## src/rtl/traceback_unit_pkg.sv

```systemverilog
// Shared encodings for the traceback unit: op codes, V-matrix direction codes,
// matrix and FSM states, and bit positions inside a direction-memory word.
package traceback_unit_pkg;

    typedef enum logic [1:0] {
        OP_M = 2'd0,
        OP_I = 2'd1,
        OP_D = 2'd2
    } op_e;

    typedef enum logic [1:0] {
        V_START  = 2'd0,
        V_DIAG   = 2'd1,
        V_FROM_D = 2'd2,
        V_FROM_I = 2'd3
    } v_dir_e;

    typedef enum logic [1:0] {
        MAT_V,
        MAT_I,
        MAT_D
    } mat_e;

    typedef enum logic [2:0] {
        S_IDLE,
        S_FETCH,
        S_WAIT,
        S_DECIDE,
        S_EMIT,
        S_DONE
    } state_e;

    // Memory word layout: {d_direct, i_direct, v_direct[1:0]}
    localparam int MW_W     = 4;
    localparam int MW_D_BIT = 3;
    localparam int MW_I_BIT = 2;
    localparam int MW_V_LSB = 0;

endpackage

```

## src/rtl/traceback_unit_rle.sv

```systemverilog
// Run-length merger (module tb_rle): folds consecutive identical ops into one
// output op carrying the run count. Only built when TB_RUNLENGTH_EN is defined.
`ifdef TB_RUNLENGTH_EN
module tb_rle
    import traceback_unit_pkg::*;
#(
    parameter int CNT_W = 8
) (
    input  logic             i_clk,
    input  logic             i_rst,
    input  logic             i_valid,
    input  op_e              i_op,
    input  logic             i_last,
    output logic             o_ready,
    output logic             o_valid,
    input  logic             i_ready,
    output logic [1:0]       o_op,
    output logic [CNT_W-1:0] o_len
);

    localparam logic [CNT_W-1:0] CNT_MAX = '1;

    op_e              run_op_q, run_op_d;
    logic [CNT_W-1:0] run_cnt_q, run_cnt_d;
    logic             flush;

    always_ff @(posedge i_clk or posedge i_rst) begin
        if (i_rst) begin
            run_op_q  <= OP_M;
            run_cnt_q <= '0;
        end else begin
            run_op_q  <= run_op_d;
            run_cnt_q <= run_cnt_d;
        end
    end

    // A held run is pushed out when the incoming op cannot join it; the
    // incoming op is only absorbed once that flush has been accepted.
    always_comb begin
        flush     = i_valid && (run_cnt_q != '0) &&
                    (i_last || (i_op != run_op_q) || (run_cnt_q == CNT_MAX));
        o_valid   = flush;
        o_op      = flush ? run_op_q : OP_M;
        o_len     = flush ? run_cnt_q : '0;
        o_ready   = !flush || i_ready;
        run_op_d  = run_op_q;
        run_cnt_d = run_cnt_q;
        if (i_valid && o_ready) begin
            if (i_last) begin
                run_cnt_d = '0;
            end else begin
                run_op_d  = i_op;
                run_cnt_d = flush ? CNT_W'(1) : run_cnt_q + CNT_W'(1);
            end
        end
    end

endmodule
`endif

```

## src/rtl/traceback_unit.sv

```systemverilog
// Affine-gap alignment traceback: walks the V/I/D direction memory from an end
// cell back to the start, emitting ops end-to-start. TB_RUNLENGTH_EN merges runs.
module traceback_unit
    import traceback_unit_pkg::*;
#(
    parameter int ADDR_W = 10,
    parameter int CNT_W  = 8
) (
    input  logic                i_clk,
    input  logic                i_rst,
    input  logic                i_start,
    input  logic [ADDR_W-1:0]   i_row,
    input  logic [ADDR_W-1:0]   i_col,
    output logic                o_mem_rd,
    output logic [2*ADDR_W-1:0] o_mem_addr,
    input  logic [MW_W-1:0]     i_mem_data,
    output logic                o_op_valid,
    input  logic                i_op_ready,
    output logic [1:0]          o_op,
    output logic [CNT_W-1:0]    o_op_len,
    output logic                o_busy,
    output logic                o_done
);

    state_e            state_q, state_d;
    mat_e              mat_q, mat_d;
    logic [ADDR_W-1:0] row_q, row_d, col_q, col_d;
    op_e               op_q, op_d;
    logic              term_q, term_d;
    logic [MW_W-1:0]   word_q, word_d;
    logic              snk_valid, snk_ready;
    v_dir_e            v_dir;

    // NOTE: state updates use non-blocking assignments so every flop samples pre-edge values.
    always_ff @(posedge i_clk or posedge i_rst) begin
        if (i_rst) begin
            state_q <= S_IDLE;
            mat_q   <= MAT_V;
            row_q   <= '0;
            col_q   <= '0;
            op_q    <= OP_M;
            term_q  <= 1'b0;
            word_q  <= '0;
        end else begin
            state_q <= state_d;
            mat_q   <= mat_d;
            row_q   <= row_d;
            col_q   <= col_d;
            op_q    <= op_d;
            term_q  <= term_d;
            word_q  <= word_d;
        end
    end

    assign v_dir = v_dir_e'(word_q[MW_V_LSB +: 2]);

    // NOTE: every signal gets a default first so no path through the case infers a latch.
    always_comb begin
        state_d = state_q;
        mat_d   = mat_q;
        row_d   = row_q;
        col_d   = col_q;
        op_d    = op_q;
        term_d  = term_q;
        word_d  = word_q;
        case (state_q)
            S_IDLE: if (i_start) begin
                row_d   = i_row;
                col_d   = i_col;
                mat_d   = MAT_V;
                term_d  = 1'b0;
                state_d = (i_row == '0 && i_col == '0) ? S_DONE : S_FETCH;
            end
            // Matrix edges need no memory: only one move remains possible.
            S_FETCH: begin
                if (row_q == '0 && col_q == '0) begin
                    term_d  = 1'b1;
                    state_d = S_EMIT;
                end else if (row_q == '0) begin
                    op_d    = OP_I;
                    col_d   = col_q - ADDR_W'(1);
                    state_d = S_EMIT;
                end else if (col_q == '0) begin
                    op_d    = OP_D;
                    row_d   = row_q - ADDR_W'(1);
                    state_d = S_EMIT;
                end else begin
                    state_d = S_WAIT;
                end
            end
            S_WAIT: begin
                word_d  = i_mem_data;
                state_d = S_DECIDE;
            end
            S_DECIDE: begin
                case (mat_q)
                    MAT_V: begin
                        case (v_dir)
                            V_DIAG: begin
                                op_d    = OP_M;
                                row_d   = row_q - ADDR_W'(1);
                                col_d   = col_q - ADDR_W'(1);
                                state_d = S_EMIT;
                            end
                            V_FROM_D: mat_d = MAT_D;
                            V_FROM_I: mat_d = MAT_I;
                            default: begin
                                term_d  = 1'b1;
                                state_d = S_EMIT;
                            end
                        endcase
                    end
                    MAT_D: begin
                        op_d    = OP_D;
                        row_d   = row_q - ADDR_W'(1);
                        mat_d   = word_q[MW_D_BIT] ? MAT_V : MAT_D;
                        state_d = S_EMIT;
                    end
                    MAT_I: begin
                        op_d    = OP_I;
                        col_d   = col_q - ADDR_W'(1);
                        mat_d   = word_q[MW_I_BIT] ? MAT_V : MAT_I;
                        state_d = S_EMIT;
                    end
                    default: mat_d = MAT_V;
                endcase
            end
            S_EMIT: if (snk_ready) state_d = term_q ? S_DONE : S_FETCH;
            S_DONE: state_d = S_IDLE;
            default: state_d = S_IDLE;
        endcase
    end

    always_comb begin
        o_mem_rd   = (state_q == S_FETCH) && (row_q != '0) && (col_q != '0);
        o_mem_addr = o_mem_rd ? {row_q, col_q} : '0;
        o_busy     = (state_q != S_IDLE) && (state_q != S_DONE);
        o_done     = (state_q == S_DONE);
        snk_valid  = (state_q == S_EMIT);
    end

`ifdef TB_RUNLENGTH_EN
    tb_rle #(.CNT_W(CNT_W)) u_rle (
        .i_clk   (i_clk),
        .i_rst   (i_rst),
        .i_valid (snk_valid),
        .i_op    (op_q),
        .i_last  (term_q),
        .o_ready (snk_ready),
        .o_valid (o_op_valid),
        .i_ready (i_op_ready),
        .o_op    (o_op),
        .o_len   (o_op_len)
    );
`else
    // The termination pass through EMIT carries no op and completes at once.
    always_comb begin
        o_op_valid = snk_valid && !term_q;
        o_op       = o_op_valid ? op_q : OP_M;
        o_op_len   = o_op_valid ? CNT_W'(1) : '0;
        snk_ready  = term_q || i_op_ready;
    end
`endif

endmodule

```

## config.mk

```make
export PLATFORM = ihp-sg13g2
export DESIGN_NAME = traceback_unit
export DESIGN_NICKNAME = d
export VERILOG_FILES = /design/src/rtl/traceback_unit_pkg.sv /design/src/rtl/traceback_unit_rle.sv /design/src/rtl/traceback_unit.sv
export SDC_FILE = /design/constraint.sdc
export NUM_CORES = 1
export LEC_CHECK = 0
export ABC_AREA = 1
export ABC_CLOCK_PERIOD_IN_PS = 1300
export BUFFER_PORTS_ARGS = -buffer_cell sg13g2_buf_2
export CELL_PAD_IN_SITES_DETAIL_PLACEMENT = 0
export CELL_PAD_IN_SITES_GLOBAL_PLACEMENT = 2
export CORE_MARGIN = 20
export CORE_UTILIZATION = 29
export DETAILED_ROUTE_END_ITERATION = 12
export GPL_TIMING_DRIVEN = 1
export HOLD_SLACK_MARGIN = 0.03
export PLACE_DENSITY_LB_ADDON = 0.1
export SETUP_SLACK_MARGIN = 0.15
export SLEW_MARGIN = 5
export SYNTH_ARGS = -nofsm -noshare
export SYNTH_HDL_FRONTEND = slang
export SYNTH_HIERARCHICAL = 1
export SYNTH_SLANG_ARGS = --single-unit
```

## constraint.sdc

```tcl
create_clock -name i_clk -period 1.3 [get_ports i_clk]
set_input_delay 0.13 -clock i_clk [delete_from_list [all_inputs] [get_ports i_clk]]
set_output_delay 0.13 -clock i_clk [all_outputs]
set_load 0.05 [all_outputs]
```

Word level (Yosys, flattened, before mapping) --
Index checks and enable logic that the tools add are counted.
Cells by class: add/subtract/negate cells 2, equal/unequal tests 28, muxes and demuxes 43, reductions and logical operators 29
Operators by type and width (number):
- 10-bit 2-to-1 mux | 9
- 10-bit case mux with 3 select lines | 2
- 10-bit logical NOT | 4
- 10-bit case mux with 2 select lines | 2
- 3-bit 2-to-1 mux | 8
- 20-bit 2-to-1 mux | 1
- 10-bit nonzero test | 2
- 10-bit by 1-bit subtractor with 10-bit output (second input constant) | 2
- 3-bit != test (second input constant) | 6
- 2-bit != test (second input constant) | 8
- 3-bit case mux with 5 select lines | 1
- 2-bit 2-to-1 mux | 7
- 2-bit case mux with 2 select lines | 3
- 2-bit case mux with 3 select lines | 2
- 5-bit AND reduction | 2
- 7-bit AND reduction | 1
- 2-bit equality test (second input constant) | 3
- 3-bit by 2-bit equality test with 1-bit output (second input constant) | 2
- 3-bit equality test (second input constant) | 2
- 1-bit logical AND | 6
- 1-bit 2-to-1 mux | 6
- 3-bit case mux with 2 select lines | 1
- 6-bit AND reduction | 1
- 3-bit nonzero test | 2
- 16 further kinds | 19
Storage, ports and cells: register bits 32, input port bits 28, output and inout bits 34, word-level logic and storage cells 109

Longest topological paths before layout --
Gate-level depths: netlist of run 1.
depth after elaboration 5, gate-level depth with buffers 14, mapped depth without buffers 12

Worst setup path after synthesis of run 1 --
OpenSTA, ideal clock, no wires.
kind reg2out, from reg state_q[0], to out o_mem_addr[10], arrival time 1.327 ns, data required time 1.170 ns, path slack -0.157 ns, cell stages (with the launch flop) 10, path buffers 3, cells stage by stage dfrbpq_1 inv_1 nor2_1 buf_2 inv_1 nor2_2 nand3_1 buf_2 buf_1 nor2_1
On the way: word-level cells in the longest chain between the ends 4
RTL lines:
- start, declared | line traceback_unit.sv:25 | state_e state_q, state_d;
- start signal, assigned | line traceback_unit.sv:45 | state_q <= state_d;
- 3-bit by 1-bit equality test with 1-bit output | line traceback_unit.sv:135 | o_mem_rd = (state_q == S_FETCH) && (row_q != '0) && (col_q != '0);
- 1-bit logical AND (2 in a row) | line traceback_unit.sv:135
- 20-bit 2-to-1 mux | line traceback_unit.sv:136 | o_mem_addr = o_mem_rd ? {row_q, col_q} : '0;
- end, declared | line traceback_unit.sv:15 | output logic [2*ADDR_W-1:0] o_mem_addr,
Every way passes these cells.

Worst setup path in the final report of run 1 --
from reg row_q[1], to reg row_q[7]
On the way: word-level cells in the longest chain between the ends 5, elaborated cells between the ends (all ways) 12, those cells by class 1 x add/sub; 2 x eq/ne; 6 x mux; 3 x reduce/logical
RTL lines:
- start, declared | line traceback_unit.sv:27 | logic [ADDR_W-1:0] row_q, row_d, col_q, col_d;
- start signal, assigned | line traceback_unit.sv:47 | row_q <= row_d;
- 10-bit by 1-bit subtractor with 10-bit output | line traceback_unit.sv:85, traceback_unit.sv:101, traceback_unit.sv:115
- 10-bit 2-to-1 mux | line traceback_unit.sv:83 | end else if (col_q == '0) begin
- 10-bit 2-to-1 mux | line traceback_unit.sv:79 | end else if (row_q == '0) begin
- 10-bit 2-to-1 mux | line traceback_unit.sv:76 | if (row_q == '0 && col_q == '0) begin
- 10-bit case mux with 3 select lines | line traceback_unit.sv:66 | case (state_q)
Several ways; a longest one is shown, not always the timed one. The select of a mux whose other input is x is not followed. A chain may end at the register's enable or synchronous reset.

==> impl_metrics.tcl, run 1 <==
set metrics [dict create \
    grt_pass1_wl_mm 15.66 \
    final_max_slew_viol_count 0 \
    first_iter_violations 91 \
    cts-root-buf "buf_4" \
    clk_pin_slew_ps 40 \
    dpl.hpwl_mm 8.275 \
    whs_endpoint "word_q[1]$_DFFE_PP0P_" \
    numClockSinks 32 \
    crit_required_ps 1410 \
    timing.rr.end "row_q[7]$_DFFE_PP0P_" \
    synth_top_area_share_pct 39.47 \
    num_vias 2521 \
    fin_skew_ps 4.982 \
    critPathMaxFanout 2 \
    drt-vias-per-instance 5.093 \
    worstMarginPinSlew_ps 266.2 \
    cp.depth 18 \
    nFillCells 859 \
    worstHoldPathType "in2reg" \
    maxCapViolCount 0 \
    io_buffers 54 \
    htree_levels 3 \
    min_from "i_mem_data[1]" \
    wl_metal2_mm 5.877 \
    clk_latency_ps 230 \
    cts_tree "built" \
    critPathMostFrequentCell "buf_1" \
    drc_errors 0 \
    grt_pass1_vias 2564 \
    violations "setup timing" \
    synth.top_cells.by_area "dfrbpq_1, nand2_1, o21ai_1, nor2_1, inv_1" \
    synth_cell_types 25 \
    fin_util_pct 46.50 \
    worst-path-buf-inv 10 \
    setup_violations 45 \
    fp.dieW_um 157.0 \
    grt_max_degree 9 \
    final_nets 518 \
    finalSetupTns_ps -9286 \
    core_area_um2 13230 \
    rsz0062_at_grt "true" \
    relSlewSlack_pct 89.38 \
    io_pins 62 \
    finalCritPeriodShare_pct 121.9 \
    hold_path_depth 3 \
    yosysTopAreaCell "dfrbpq_1" \
    initial_core_util_pct 30.03 \
    syn-instance-count 327 \
    ff2ff_setup_slack_ps -290 \
    grt.overflow.total 0 \
    wirelength_mm 10.35 \
    place_congestion 0.4800 \
    critPathLaunchType "flop" \
    ir_drop_mv 17.14 \
    syn_area_per_cell_um2 12.15 \
    status "finished with violations" \
    yosys_register_bits 32 \
    leakage_nw 478.0 \
    firstDrtPassIters 4 \
    num_rows 30 \
    wl_metal3_mm 4.332 \
    ff2ff_path_depth 18 \
    path_cells "nor2_2, nand4_1, nor3_2, buf_1, buf_1, buf_1, buf_1, buf_1, buf_1, buf_1, buf_1, buf_1, buf_1, nor2_1, nor3_1, a21oi_1, nand2_2, o21ai_1" \
    syn_to_final_growth_pct 54.87 \
    cts_buffers 9 \
    crit_type "reg2reg" \
    drv_fanout 0 \
    cpPeakStageDelay_ps 190 \
    timing.fmax_mhz 630.8 \
    reg2reg_from "row_q[1]$_DFFE_PP0P_" \
    antenna_found_initial 0 \
    crit_path_top_delay_cell "dfrbpq_2" \
    finalCriticalPeriod_ps 1585 \
    powerDensity_nw_per_um2 1129 \
    die_area_um2 24660 \
    ys_seq_area_share_pct 39.47 \
    drive_gt1_share_pct 32.73 \
    diodes 0 \
    hold_violations 0 \
    path_delay_family "buffers and inverters" \
    postRouteAntennaNets 0 \
    cp-end-kind "flop" \
    die_h_um 157.0 \
    wl_metal4_um 137 \
    synth-warning-count 3 \
    fin_ws_ps -285.3 \
    critPathArrivalTime_ps 1700 \
    routedWlPerCell_um 20.90 \
    grt_util_all_layers_pct 5.752 \
    syn_area_um2 3972 \
    clk_path_buf_depth 2 \
    tap_cells 0 \
]
-- how the worst max path moves through the flow --
| stage | startpoint | endpoint | slack [ps] |
|---|---|---|---|
| floorplan | col_q[0]$_DFFE_PP0P_ | col_q[9]$_DFFE_PP0P_ | -70 |
| global placement | row_q[1]$_DFFE_PP0P_ | col_q[8]$_DFFE_PP0P_ | -30 |
| detailed placement | col_q[2]$_DFFE_PP0P_ | col_q[7]$_DFFE_PP0P_ | -90 |
| CTS | col_q[0]$_DFFE_PP0P_ | o_mem_addr[15] | -270 |
| global route | col_q[0]$_DFFE_PP0P_ | o_mem_addr[19] | -390 |
| finish | row_q[1]$_DFFE_PP0P_ | row_q[7]$_DFFE_PP0P_ | -290 |
-- where the power goes --
group	switching (mW)	total, mW	internal [mW]
registers	0.181	2.23	2.05
logic	2.24	4.14	1.90
clock network	0.257	0.571	0.313
-- per-layer routing --
layer	GRT usage, %	up-vias	share of wire, %
Metal3	9.197	36	42
Metal4	0	0	1.3
Metal5	0	-	0
Metal1	-	1402	-
Metal2	14.42	1083	57
-- registers in the layout, summed over array words and instances, names as in the netlist --
register,cells
col_q,10
row_q,10
word_q,4
state_q,3
mat_q,2
op_q,2
term_q,1
-- area by class of cell --
cell class                      instances  area [µm²]  area share (%)
Tie cell                                7       50.80          0.8260
Inverter                               52       295.7           4.808
Multi-Input combinational cell        224        2110           34.31
Sequential cell                        32        1575           25.60
Clock buffer                           16       181.4           2.950
Timing Repair Buffer                  164        1938           31.50
-- through the flow --
stage | cell area (µm²) | hold WS [ps] | setup slack (ps) | std cells | total power, mW
2_1_floorplan | 4148 | 244.1 | -72.08 | 333 | 4.500
6_report | 6151 | 78.88 | -285.3 | 495 | 6.944
3_5_place_dp | 5108 | 284.7 | -94.75 | 442 | 5.587
5_1_grt | 6151 | 57.07 | -389.5 | 495 | 7.434
3_3_place_gp | 5108 | 293.3 | -33.54 | 442 | 5.584
4_1_cts | 5861 | 70.86 | -265.2 | 482 | 6.697
-- layout by cell type, fill, tap and decap left out, types with 6 or more instances in the layout --
master,count
a21oi_1,12
nand3_1,22
nor2b_2,7
inv_1,45
nand4_1,7
nand2_2,21
dfrbpq_1,28
tielo,7
nor2_2,27
a22oi_1,6
nor3_1,7
buf_1,89
nand2_1,34
inv_2,7
buf_4,11
buf_2,41
buf_8,38
o21ai_1,40
nor2_1,25
-- logic make-up (layout without fill, tap and decap cells) --
| family | after synthesis | in the layout | synth area share [%] |
|---|---|---|---|
| AOI/OAI and AO/OA | 60 | 60 | 14.11 |
| buffers and inverters | 70 | 232 | 11.83 |
| DFF | 32 | 32 | 39.47 |
| muxes | 1 | 1 | 0.4569 |
| other | 1 | 7 | 0.1827 |
| and+or+nand+nor | 163 | 163 | 33.94 |
-- synthesized netlist by cell type --
cell type,instances
tielo,1
buf_8,3
and2_1,1
nor3_1,8
nor3_2,2
nand3_1,22
nor2b_1,9
nand2b_1,2
inv_1,51
inv_2,1
a22oi_1,6
mux2_1,1
buf_1,12
or2_1,1
buf_2,3
a21oi_2,1
nand2_1,52
nor2_1,47
nand2_2,3
nor4_1,4
a21oi_1,13
dfrbpq_1,32
nor2_2,5
nand4_1,7
o21ai_1,40
-- worst reg2reg max path: cells and delay by family, from the launching register on --
family	cells	stage delay, ps
buffers and inverters	10	710
AOI/OAI and AO/OA	2	100
DFF	1	190
and+or+nand+nor	6	490
-- what timing repair did --
item / CTS / global route
pin swaps: 12 / 11
setup buffers: 24 / 13
endpoints found under the setup margin: 49 / 52
gates resized for setup: 62 / 37
hold buffers: 0 / 0
Note: power is estimated with default switching activity, not from simulation.
==> run 2: changes to the inputs <==
--- a/config.mk
+++ b/config.mk
@@ -6,12 +6,12 @@
 export NUM_CORES = 1
 export LEC_CHECK = 0
 export ABC_AREA = 1
-export ABC_CLOCK_PERIOD_IN_PS = 1300
+export ABC_CLOCK_PERIOD_IN_PS = 1600
 export BUFFER_PORTS_ARGS = -buffer_cell sg13g2_buf_2
 export CELL_PAD_IN_SITES_DETAIL_PLACEMENT = 0
 export CELL_PAD_IN_SITES_GLOBAL_PLACEMENT = 2
 export CORE_MARGIN = 20
-export CORE_UTILIZATION = 29
+export CORE_UTILIZATION = 32
 export DETAILED_ROUTE_END_ITERATION = 12
 export GPL_TIMING_DRIVEN = 1
 export HOLD_SLACK_MARGIN = 0.03
@@ -20,5 +20,4 @@
 export SLEW_MARGIN = 5
 export SYNTH_ARGS = -nofsm -noshare
 export SYNTH_HDL_FRONTEND = slang
-export SYNTH_HIERARCHICAL = 1
 export SYNTH_SLANG_ARGS = --single-unit
==> constraint.sdc (replaced) <==
create_clock -name i_clk -period 1.6 [get_ports i_clk]
set_input_delay 0.16 -clock i_clk [delete_from_list [all_inputs] [get_ports i_clk]]
set_output_delay 0.16 -clock i_clk [all_outputs]
set_load 0.05 [all_outputs]
==> impl_metrics.tcl, run 2 <==
set metrics [dict create \
    ff2ff_setup_slack_ps -80 \
    maxCapViolCount 0 \
    netlist_top_cells_count "nand2_1, inv_1, nor2_1" \
    final_common_cell "buf_1" \
    ff2ff_path_depth 19 \
    drive_gt1_share_pct 33.04 \
    final_cell_mix "buf_1, inv_1, o21ai_1, buf_2, nand2_1" \
    ir_drop_mv 10.11 \
    nFillCells 759 \
    leakage_nw 399.3 \
    cts-root-buf "buf_4" \
    cts_tree "built" \
    worstMarginPinSlew_ps 241.0 \
    synth_xor_area_share_pct 0 \
    final_max_slew_viol_count 0 \
    initial_core_util_pct 33.84 \
    grt_pass1_vias 2391 \
    yosysTopAreaCell "dfrbpq_1" \
    htree_levels 3 \
    rsz0062_at_grt "true" \
    synth.top_cells.by_area "dfrbpq_1, nand2_1, o21ai_1, nor2_1, inv_1" \
    final_nets 490 \
    crit_path_top_delay_cell "dfrbpq_2" \
    die_area_um2 22920 \
    tap_cells 0 \
    timing.rr.end "col_q[5]$_DFFE_PP0P_" \
    powerDensity_nw_per_um2 956.8 \
    syn_to_final_growth_pct 47.65 \
    core_area_um2 11740 \
    post-synth-top-count-cell "nand2_1" \
    status "finished with violations" \
    final_cells 460 \
    grt_pass1_wl_mm 15.19 \
    finalCritPeriodShare_pct 105.0 \
    postRouteAntennaNets 0 \
    wirelength_mm 10.20 \
    wl_metal3_mm 4.163 \
    drv_fanout 0 \
    timing.fmax_mhz 595.4 \
    path_cells "inv_2, nand4_1, buf_1, buf_1, buf_1, buf_1, buf_1, buf_1, buf_1, buf_2, buf_1, buf_1, buf_1, buf_2, buf_2, nand2_1, nand3_1, o21ai_1, o21ai_1" \
    dp.cells 403 \
    finalCriticalPeriod_ps 1679 \
    wl_metal4_um 255 \
    worst-path-buf-inv 14 \
    min_from "i_mem_data[3]" \
    clk_latency_ps 230 \
    timing.hold.ws_ps 106.6 \
    clk_pin_slew_ps 40 \
    routedWlPerCell_um 22.18 \
    relSlewSlack_pct 90.39 \
    fp.dieW_um 151.4 \
    ys_seq_area_share_pct 39.47 \
    place_ws_ps 40.88 \
    synth_top_area_share_pct 39.47 \
    setup_violations 9 \
    crit_type "reg2reg" \
    place_congestion 0.5136 \
    yosys.area_share.simple_pct 33.94 \
    worstHoldPathType "in2reg" \
    fin_total_pwr_mw 5.611 \
    grt.overflow.total 0 \
    clk_path_buf_depth 2 \
    diodes 0 \
    hold_path_depth 3 \
    fin_skew_ps 6.637 \
    die_h_um 151.4 \
    hold_violations 0 \
    firstDrtPassIters 4 \
    synth_cell_types 25 \
    top_regs "col_q (10), row_q (10), word_q (4)" \
    antenna_found_initial 0 \
    first_iter_violations 135 \
    grt_util_all_layers_pct 5.876 \
    synth-warning-count 1 \
    grt_max_degree 9 \
    num_rows 28 \
    fin_ws_ps -79.49 \
    critPathMaxFanout 3 \
    reg2reg_from "col_q[3]$_DFFE_PP0P_" \
    num_vias 2447 \
    synthMuxAreaShare_pct 0.4569 \
    io_buffers 54 \
    cpPeakStageDelay_ps 200 \
    synth_compound_gate_area_share_pct 14.11 \
    syn_area_um2 3972 \
    path_delay_family "buffers and inverters" \
    cp-end-kind "flop" \
    yosys_register_bits 32 \
    fin_util_pct 49.97 \
    cts_buffers 9 \
    io_pins 62 \
    syn-instance-count 327 \
    numClockSinks 32 \
    ys.flop_type "dfrbpq_1" \
    whs_endpoint "word_q[3]$_DFFE_PP0P_" \
    drt-vias-per-instance 5.320 \
    critPathMostFrequentCell "buf_1" \
    drc_errors 0 \
    syn_area_per_cell_um2 12.15 \
    wl_metal2_mm 5.782 \
    synth_comb_area_leader "simple AND/OR/NAND/NOR gates" \
    critPathLaunchType "flop" \
    dpl.hpwl_mm 7.647 \
    violations "setup timing" \
    critPathArrivalTime_ps 1790 \
    crit_required_ps 1710 \
]
-- run 2: kinds of logic (layout without fill, tap and decap cells) --
family,count (synthesis),after routing
AO/OA/AOI/OAI,60,60
flip-flops,32,32
AND/OR/NAND/NOR,163,163
other,1,7
buffers and inverters,70,197
multiplexers,1,1
-- run 2: layer usage --
metal / vias to the layer above / track usage [%] / share of wire (%)
Metal3: 46 / 9.419 / 41
Metal5: - / 0 / 0
Metal4: 0 / 0 / 2.5
Metal1: 1337 / - / -
Metal2: 1064 / 14.71 / 57
-- run 2: how the worst max path moves through the flow --
stage,startpoint,end,depth (start not counted),slack [ps]
finish,col_q[3]$_DFFE_PP0P_,col_q[5]$_DFFE_PP0P_,19,-80
global route,col_q[3]$_DFFE_PP0P_,col_q[6]$_DFFE_PP0P_,20,-190
CTS,col_q[1]$_DFFE_PP0P_,col_q[6]$_DFFE_PP0P_,20,-20
detailed placement,col_q[0]$_DFFE_PP0P_,row_q[8]$_DFFE_PP0P_,10,40
global placement,col_q[4]$_DFFE_PP0P_,row_q[7]$_DFFE_PP0P_,10,130
floorplan,state_q[0]$_DFFE_PP0P_,o_mem_addr[10],9,110
-- run 2: repair_timing --
item	4_1_cts	5_1_grt
setup endpoints to repair	42	44
resized for setup	55	74
hold buffers	0	0
setup buffers	32	16
pin swaps	15	18
-- run 2: layout make-up --
type                    count  area [µm²]  area share [%]
multi-input cells         224        2101           35.83
repair buffers            136        1709           29.15
inverters                  52       292.1           4.981
tie cells                   7       50.80          0.8663
flip-flops and latches     32        1580           26.95
clock buffers               9       130.6           2.228
-- run 2: metrics by stage --
stage          TNS (ps)  area (µm²)
2_1_floorplan         0        4015
6_report         -189.2        5864
4_1_cts          -143.4        5260
5_1_grt           -4677        5864
3_5_place_dp          0        4609
3_3_place_gp          0        4609
-- run 2: power by group --
group          switching, mW  internal (mW)
Clock                  0.202          0.206
Sequential             0.187           1.67
Combinational           1.77           1.57
Total                   2.16           3.45
-- run 2: worst register-to-register path, stage delays in order, from the launching register on --
cell	delay [ps]
dfrbpq_2	200
inv_2	50
nand4_1	160
buf_1	100
buf_1	60
buf_1	60
buf_1	60
buf_1	60
buf_1	60
buf_1	70
buf_2	70
buf_1	70
buf_1	70
buf_1	70
buf_2	80
buf_2	80
nand2_1	40
nand3_1	70
o21ai_1	60
o21ai_1	80
==> run 3: changes to the inputs <==
--- a/config.mk
+++ b/config.mk
@@ -16,7 +16,6 @@
 export GPL_TIMING_DRIVEN = 1
 export HOLD_SLACK_MARGIN = 0.03
 export PLACE_DENSITY_LB_ADDON = 0.1
-export SETUP_SLACK_MARGIN = 0.15
 export SLEW_MARGIN = 5
 export SYNTH_ARGS = -nofsm -noshare
 export SYNTH_HDL_FRONTEND = slang
==> impl_metrics.tcl, run 3 (synthesis gave the netlist of run 2 again) <==
set metrics [dict create \
    status "finished with violations" \
    violations "setup timing" \
    io_pins 62 \
    cp-end-kind "output port" \
    crit_path_top_delay_cell "dfrbpq_2" \
    drc_errors 0 \
    final_cells 440 \
    htree_levels 3 \
    dpl.hpwl_mm 7.647 \
    wirelength_mm 9.797 \
    tap_cells 0 \
    internal_power_mw 3.215 \
    place_congestion 0.5136 \
    maxCapViolCount 0 \
    dp.cells 403 \
    clk_latency_ps 230 \
    clk_pin_slew_ps 40 \
    final_cell_mix "inv_1, nand2_1, buf_1" \
    ctsHoldBuffers 0 \
    crit_type "reg2out" \
    relSlewSlack_pct 90.02 \
    die_area_um2 22920 \
    drv_fanout 0 \
    critPathArrivalTime_ps 1450 \
    cts_buffers 9 \
    final_area_um2 5518 \
    diodes 0 \
    cp-endpoint "o_mem_addr[18]" \
    fin_util_pct 47.02 \
    wl_metal4_um 134 \
    rsz0062_at_grt "true" \
    wl_metal3_mm 4.104 \
    critPathLaunch "col_q[2]$_DFFE_PP0P_" \
    crit_required_ps 1440 \
    drt-vias-per-instance 5.336 \
    reg2reg_from "col_q[2]$_DFFE_PP0P_" \
    grt_pass1_wl_mm 14.85 \
    timing.rr.end "row_q[8]$_DFFE_PP0P_" \
    final_nets 470 \
    num_rows 28 \
    routedWlPerCell_um 22.27 \
    final_common_cell "inv_1" \
    io_buffers 54 \
    top_regs "col_q (10), row_q (10), word_q (4)" \
    use_metal3_pct 9.419 \
    final_max_slew_viol_count 0 \
    critPathMaxFanout 7 \
    setup_violations 9 \
    ff2ff_path_depth 12 \
    clk_path_buf_depth 2 \
    grt_max_degree 9 \
    timing.fmax_mhz 621.7 \
    num_vias 2348 \
    path_cells "inv_1, nand4_1, buf_1, nor3_2, nand4_1, nand3_1, buf_8, buf_16, nor2_2, buf_8" \
    metal4_usage_pct 0 \
    grt_util_all_layers_pct 5.761 \
    die_h_um 151.4 \
    numClockSinks 32 \
    postRouteAntennaNets 0 \
    p_comb_share_pct 57.0 \
    cpPeakStageDelay_ps 200 \
    busiest_layer "Metal2" \
    clkPwrFrac_pct 7.8 \
    switching_share_pct 38.81 \
    finalCriticalPeriod_ps 1608 \
    gr-usage-metal2_pct 14.17 \
    ff2ff_setup_slack_ps 20 \
    finalCritPeriodShare_pct 100.5 \
    fp.dieW_um 151.4 \
    syn_to_final_growth_pct 38.92 \
    hold_violations 0 \
    seqPwrFrac_pct 35.3 \
    fin_total_pwr_mw 5.255 \
    nFillCells 794 \
    leakage_nw 410.7 \
    grt_pass1_vias 2356 \
    core_area_um2 11740 \
    antenna_found_initial 0 \
    cts-root-buf "buf_4" \
    critPathLaunchType "flop" \
    worstHoldPathType "in2reg" \
    placed_area_um2 4609 \
    firstDrtPassIters 4 \
    p_switching_mw 2.039 \
    ir_drop_mv 9.333 \
    wl_metal2_mm 5.558 \
    grt.overflow.total 0 \
    initial_core_util_pct 33.84 \
    fin_ws_ps -8.386 \
    powerDensity_nw_per_um2 952.4 \
    fin_skew_ps 8.464 \
    first_iter_violations 104 \
    cts_tree "built" \
    worstMarginPinSlew_ps 250.3 \
    drive_gt1_share_pct 27.50 \
]
==> run 3: changes by cell type in the layout (fill, tap and decap cells not counted), moves of 3 or more <==
cell | before | now
buf_1 | 61 | 48
nand2_1 | 35 | 48
nand2_2 | 20 | 7
buf_2 | 40 | 36
nor2_1 | 27 | 30
nor2_2 | 25 | 22
==> run 3: worst min path at each step <==
stage                                    start               endpoint  depth (start not counted)
final                            i_mem_data[3]  word_q[3]$_DFFE_PP0P_                          3
after global placement    row_q[9]$_DFFE_PP0P_   row_q[9]$_DFFE_PP0P_                          2
after floorplan            op_q[0]$_DFFE_PP0P_    op_q[0]$_DFFE_PP0P_                          2
after CTS                        i_mem_data[3]  word_q[3]$_DFFE_PP0P_                          3
after detailed placement  row_q[9]$_DFFE_PP0P_   row_q[9]$_DFFE_PP0P_                          2
after global routing             i_mem_data[1]  word_q[1]$_DFFE_PP0P_                          3
==> run 3: power by group through the flow <==
| stage | Combinational [mW] | Clock, mW | Sequential, mW |
|---|---|---|---|
| floorplan | 1.70 | 0 | 1.81 |
| global placement | 2.23 | 0 | 1.86 |
| detailed placement | 2.22 | 0 | 1.86 |
| CTS | 2.46 | 0.416 | 1.85 |
| global route | 3.26 | 0.454 | 1.89 |
| finish | 2.99 | 0.407 | 1.85 |
==> run 3: worst max-delay path: cells and delay by family (launching register included) <==
kind	cells	cell delay, ps
buffers and inverters	5	450
AND/OR/NAND/NOR	5	570
flip-flops	1	200
==> run 3: layer usage <==
layer   vias up  part of all wire, %
Metal1     1296                    -
Metal2     1026                   57
Metal3       26                   42
Metal4        0                  1.4
Metal5        -                    0
==> run 3: area by class of cell <==
type,count,area (µm²),area share (%)
multi-input cells,224,2014,36.50
tie cells,7,50.80,0.9207
clock buffers,9,130.6,2.368
inverters,52,288.5,5.229
repair buffers,116,1455,26.37
flip-flops and latches,32,1579,28.61
==> run 3: metrics by stage <==
step / setup TNS (ps) / hold slack, ps / setup slack (ps)
final: -39.26 / 107.8 / -8.386
after global routing: -4153 / 93.66 / -169.4
after CTS: -96.23 / 95.80 / -20.35
after detailed placement: 0 / 294.1 / 40.88
after global placement: 0 / 289.8 / 133.0
after floorplan: 0 / 263.5 / 112.9
==> run 3: repair_timing <==
item | CTS | global route
resized for setup | 29 | 63
pin swaps | 6 | 14
setup buffers | 15 | 18
setup endpoints to repair | 17 | 42
